`src/rtl/add_subb_serial.sv`:
```
// Bit-serial add/subtract of two signed W-bit operands, LSB first, one bit per clock.
// Result is valid W cycles after acceptance; a new operand set is accepted only in IDLE.
module add_subb_serial #(
  parameter int W = 4
) (
  input  logic         clk,
  input  logic         rst,
  input  logic         in_valid,
  output logic         in_ready,
  input  logic         subb_a,
  input  logic         subb_b,
  input  logic [W-1:0] a,
  input  logic [W-1:0] b,
  output logic         out_valid,
  input  logic         out_ready,
  output logic [W-1:0] s,
  output logic         c,
  output logic         busy
);

  localparam int CW = $clog2(W) + 1;

  typedef enum logic [1:0] {IDLE, CALC, DONE} state_t;

  state_t         state, state_nxt;
  logic [W-1:0]   a_sh, b_sh;
  logic           neg_a, neg_b;
  logic           seen_a, seen_b;
  logic           carry;
  logic [CW-1:0]  cnt;
  logic           last_bit;
  logic           bit_a, bit_b;
  logic           sum, cout;

  assign last_bit = (cnt == CW'(W - 1));

  // Serial two's-complement negation: pass bits through up to and including
  // the first 1, invert every bit after it.
  always_comb begin
    bit_a = a_sh[0] ^ (neg_a & seen_a);
    bit_b = b_sh[0] ^ (neg_b & seen_b);
    sum   = bit_a ^ bit_b ^ carry;
    cout  = (bit_a & bit_b) | (carry & (bit_a ^ bit_b));
  end

  always_ff @(posedge clk or negedge rst) begin
    if (!rst) state <= IDLE;
    else      state <= state_nxt;
  end

  always_comb begin
    state_nxt = state;
    case (state)
      IDLE:    if (in_valid)  state_nxt = CALC;
      CALC:    if (last_bit)  state_nxt = DONE;
      DONE:    if (out_ready) state_nxt = IDLE;
      default: state_nxt = IDLE;
    endcase
  end

  always_ff @(posedge clk or negedge rst) begin
    if (!rst) begin
      a_sh   <= '0;
      b_sh   <= '0;
      neg_a  <= 1'b0;
      neg_b  <= 1'b0;
      seen_a <= 1'b0;
      seen_b <= 1'b0;
      carry  <= 1'b0;
      cnt    <= '0;
      s      <= '0;
      c      <= 1'b0;
    end else begin
      case (state)
        IDLE: begin
          if (in_valid) begin
            a_sh   <= a;
            b_sh   <= b;
            neg_a  <= subb_a;
            neg_b  <= subb_b;
            seen_a <= 1'b0;
            seen_b <= 1'b0;
            carry  <= 1'b0;
            cnt    <= '0;
          end
        end
        CALC: begin
          a_sh   <= a_sh >> 1;
          b_sh   <= b_sh >> 1;
          seen_a <= seen_a | a_sh[0];
          seen_b <= seen_b | b_sh[0];
          carry  <= cout;
          cnt    <= cnt + CW'(1);
          // Sum bits enter at the MSB so bit 0 lands at s[0] after W shifts.
          s      <= {sum, s[W-1:1]};
          if (last_bit) c <= cout;
        end
        default: ;
      endcase
    end
  end

  assign in_ready  = (state == IDLE);
  assign busy      = (state == CALC);
  assign out_valid = (state == DONE);

endmodule

```
`config.mk`:
```
export PLATFORM = ihp-sg13g2
export DESIGN_NAME = add_subb_serial
export DESIGN_NICKNAME = d
export VERILOG_FILES = /design/src/rtl/add_subb_serial.sv
export SDC_FILE = /design/constraint.sdc
export NUM_CORES = 1
export LEC_CHECK = 0
export ABC_AREA = 1
export CAP_MARGIN = 20
export CELL_PAD_IN_SITES_DETAIL_PLACEMENT = 0
export CELL_PAD_IN_SITES_GLOBAL_PLACEMENT = 2
export CORE_MARGIN = 24
export CORE_UTILIZATION = 42
export DETAILED_ROUTE_END_ITERATION = 8
export DONT_BUFFER_PORTS = 1
export HOLD_SLACK_MARGIN = 0.08
export PLACE_DENSITY_LB_ADDON = 0.15
export SLEW_MARGIN = 20
export SYNTH_ARGS = -nofsm -noshare
export SYNTH_HDL_FRONTEND = slang
export SYNTH_SLANG_ARGS = --single-unit
```
`constraint.sdc`:
```
create_clock -name clk -period 2.14 [get_ports clk]
set_clock_uncertainty 0.05 [all_clocks]
set_input_delay 0 -clock clk [delete_from_list [all_inputs] [get_ports clk]]
set_output_delay 0 -clock clk [all_outputs]
set_load 0.1 [all_outputs]
```
==> results.tsv <==
metric	value	unit
status	completed	
# IOs	22	
final instance area	2200	sq um
starting DRC count in detailed routing	70	
minimum clock period	1230	ps
sequential fraction of the synthesis area	0.593	
Initial Util	0.440	
Finish-stage setup viols	0	
H-tree levels	2	
Hold Path Class	in2reg	
Flop pwr share	0.595	
CP Launch Type	flop	
Root Driver	buf_2	
WS Path Type	reg2reg	
critical path endpoint category	flop	
combinational power share	0.332	
Max-Cap Viols	0	
post-CTS repair timing setup buffer count	0	
first-pass GRT wire length	5160	microns
Yosys warnings	1	
Die Area	13300	sq um
Synth area leaders	dfrbpq_1 (59%), nand2_1 (8.8%), a21oi_1 (5.2%), inv_1 (4.3%), o21ai_1 (4.3%)	
slowest stage delay, CP	300	ps
DPL Wire Length	2330	microns
Max Freq	812	MHz
die extent in y	115	microns
Clock Power Share	0.073	
max-fanout violation count	0	
share of layout cells above drive strength 1	0.0643	
Cells after Synth	114	
sw frac	0.387	
Tot GR Track Use	0.0357	
wire per inst	23.2	microns
Net Count, Synth	128	
Placed Cells	117	
largest net degree at the start of global routing	24	
Worst VDD drop	3.54	mV
synthesis-to-layout area growth	15.9	%
WP data required	2170	ps
Tcrit/Tclk final	0.575	
Placer Congestion	0.469	
internal power	0.00115	W
unrepaired setup endpoints after global routing	false	
initial antenna violation count	0	
Remaining DRCs	0	
CP max stage cell	buf_2	
DRT Pass-1 Iters	4	
final std cells w/o fill	140	
final worst slack	909	ps
Mapped Avg Cell Area	16.7	sq um
Final Slew Violations	0	
routed vias/inst	5.73	
Switch Pwr	0.000726	W
crit-path max FO	7	
setup TNS	0	ps
count of cell types in the netlist	15	
fillers	254	
Slew @ Worst Pin	458	ps
Syn Std Cell Area	1900	sq um
Routed Antenna Nets	0	
total congestion overflow	0	
Cell Area, Placed	1910	sq um
worst-path cell chain	inv_1 > nor2_2 > buf_1 > buf_2 > nand2_1 > a22oi_1	
Worst-Skew Late Latency	200	ps
tap cell count	0	
die width	115	microns
PD cells	850	nW/um^2
final-stage net count	155	
via total after detailed routing	802	
CTS tree	done	
Slew headroom	0.817	
clock slew seen by the registers of the worst setup and hold paths	70	ps
Num CTS Buffers	5	
CORE AREA	4320	sq um
CTS Buffer Depth	2	
Leakage	143	nW
final hold vios	0	
post-synth top area share	0.593	
final WL	3250	microns
vias in the first global route	834	
top cell type by total area after synthesis	dfrbpq_1	
Seq cells post-synth	23	
row cnt	17	
total clock sinks	23	
PortBufs	0	
CP arrival	1260	ps
ANT cells	0	
Setup WS pre-CTS	924	ps
-- flip-flops by register name (all words and copies together) (netlist names) --
register and cells:
a_sh 4, b_sh 4, c 1, carry 1, cnt 3, neg_a 1, neg_b 1, s 4
seen_a 1, seen_b 1, state 2
-- Yosys cell counts (all sizes together) --
cell type,count
a21oi,11
xnor2,3
inv,16
o21ai,9
nor2,11
mux2,3
dfrbpq,23
nand2,23
a22oi,6
nand3,3
nand2b,2
buf,4
-- power by group through the flow --
stage / Clock [W] / Combinational (W) / Sequential, W
global route: 0.000158 / 0.000713 / 0.00113
global placement: 0 / 0.000596 / 0.00113
detailed placement: 0 / 0.000602 / 0.00113
floorplan: 0 / 0.000505 / 0.00111
finish: 0.000137 / 0.000621 / 0.00112
CTS: 0.000142 / 0.000626 / 0.00112
-- cell type report --
type | instances | area [sq um] | area share
inverters | 16 | 88.9 | 0.0403
multi-input cells | 71 | 644 | 0.292
clock inverters | 1 | 5.44 | 0.00247
clock buffers | 5 | 45.4 | 0.0206
flip-flops and latches | 23 | 1130 | 0.511
repair buffers | 24 | 294 | 0.133
-- per-stage QoR --
step           power [W]   util  hold slack [ps]
2_1_floorplan    0.00161      -             47.0
3_3_place_gp     0.00173  0.443             60.2
3_5_place_dp     0.00173  0.443             57.8
4_1_cts          0.00189  0.504              211
5_1_grt          0.00200  0.511              209
6_report         0.00187  0.511              223
-- layout by cell type (no fill, tap or decap), types with 6 or more instances in the layout --
master	instances
a21oi_1	11
a22oi_1	6
buf_1	10
buf_2	6
dfrbpq_1	23
dlygate4sd3_1	13
inv_1	16
nand2_1	23
nor2_1	9
o21ai_1	9
-- path summary, 6_finish.rpt --
kind | slack (ps) | from | to | cells after the start
worst max register to register | 910 | state[0] | b_sh[2] | 6
min in group asynchronous | 400 | rst | seen_a | 2
worst min register to register | 250 | seen_a | seen_a | 2
worst min-delay path | 220 | a[3] | a_sh[3] | 3
worst max-delay path | 910 | state[0] | b_sh[2] | 6
max in group asynchronous | 1330 | rst | neg_a | 3
-- timing repair --
item,CTS,global route
endpoints found under the setup margin,0,0
resized for setup,0,0
endpoints found under the hold margin,37,0
hold buffers,13,0
-- layer usage --
metal,routed length (microns),part of all wire,GRT usage
Metal2,1710,0.52,0.0893
Metal3,1530,0.47,0.0574
Metal4,21,0.0065,0
Metal5,0,0,0
-- cell families after synthesis --
logic type / share of synthesized area
simple gates: 0.157
compound gates: 0.130
flops: 0.593
buf+inv: 0.0687
xor+xnor: 0.0229
mux: 0.0286
-- critical path: cells and delay by family (launching register included) --
kind                   cells  cell delay (ps)
AO/OA/AOI/OAI              1              100
buffers and inverters      3              540
flip-flops                 1              220
AND/OR/NAND/NOR            2              210
(Power assumes the default switching activity.)
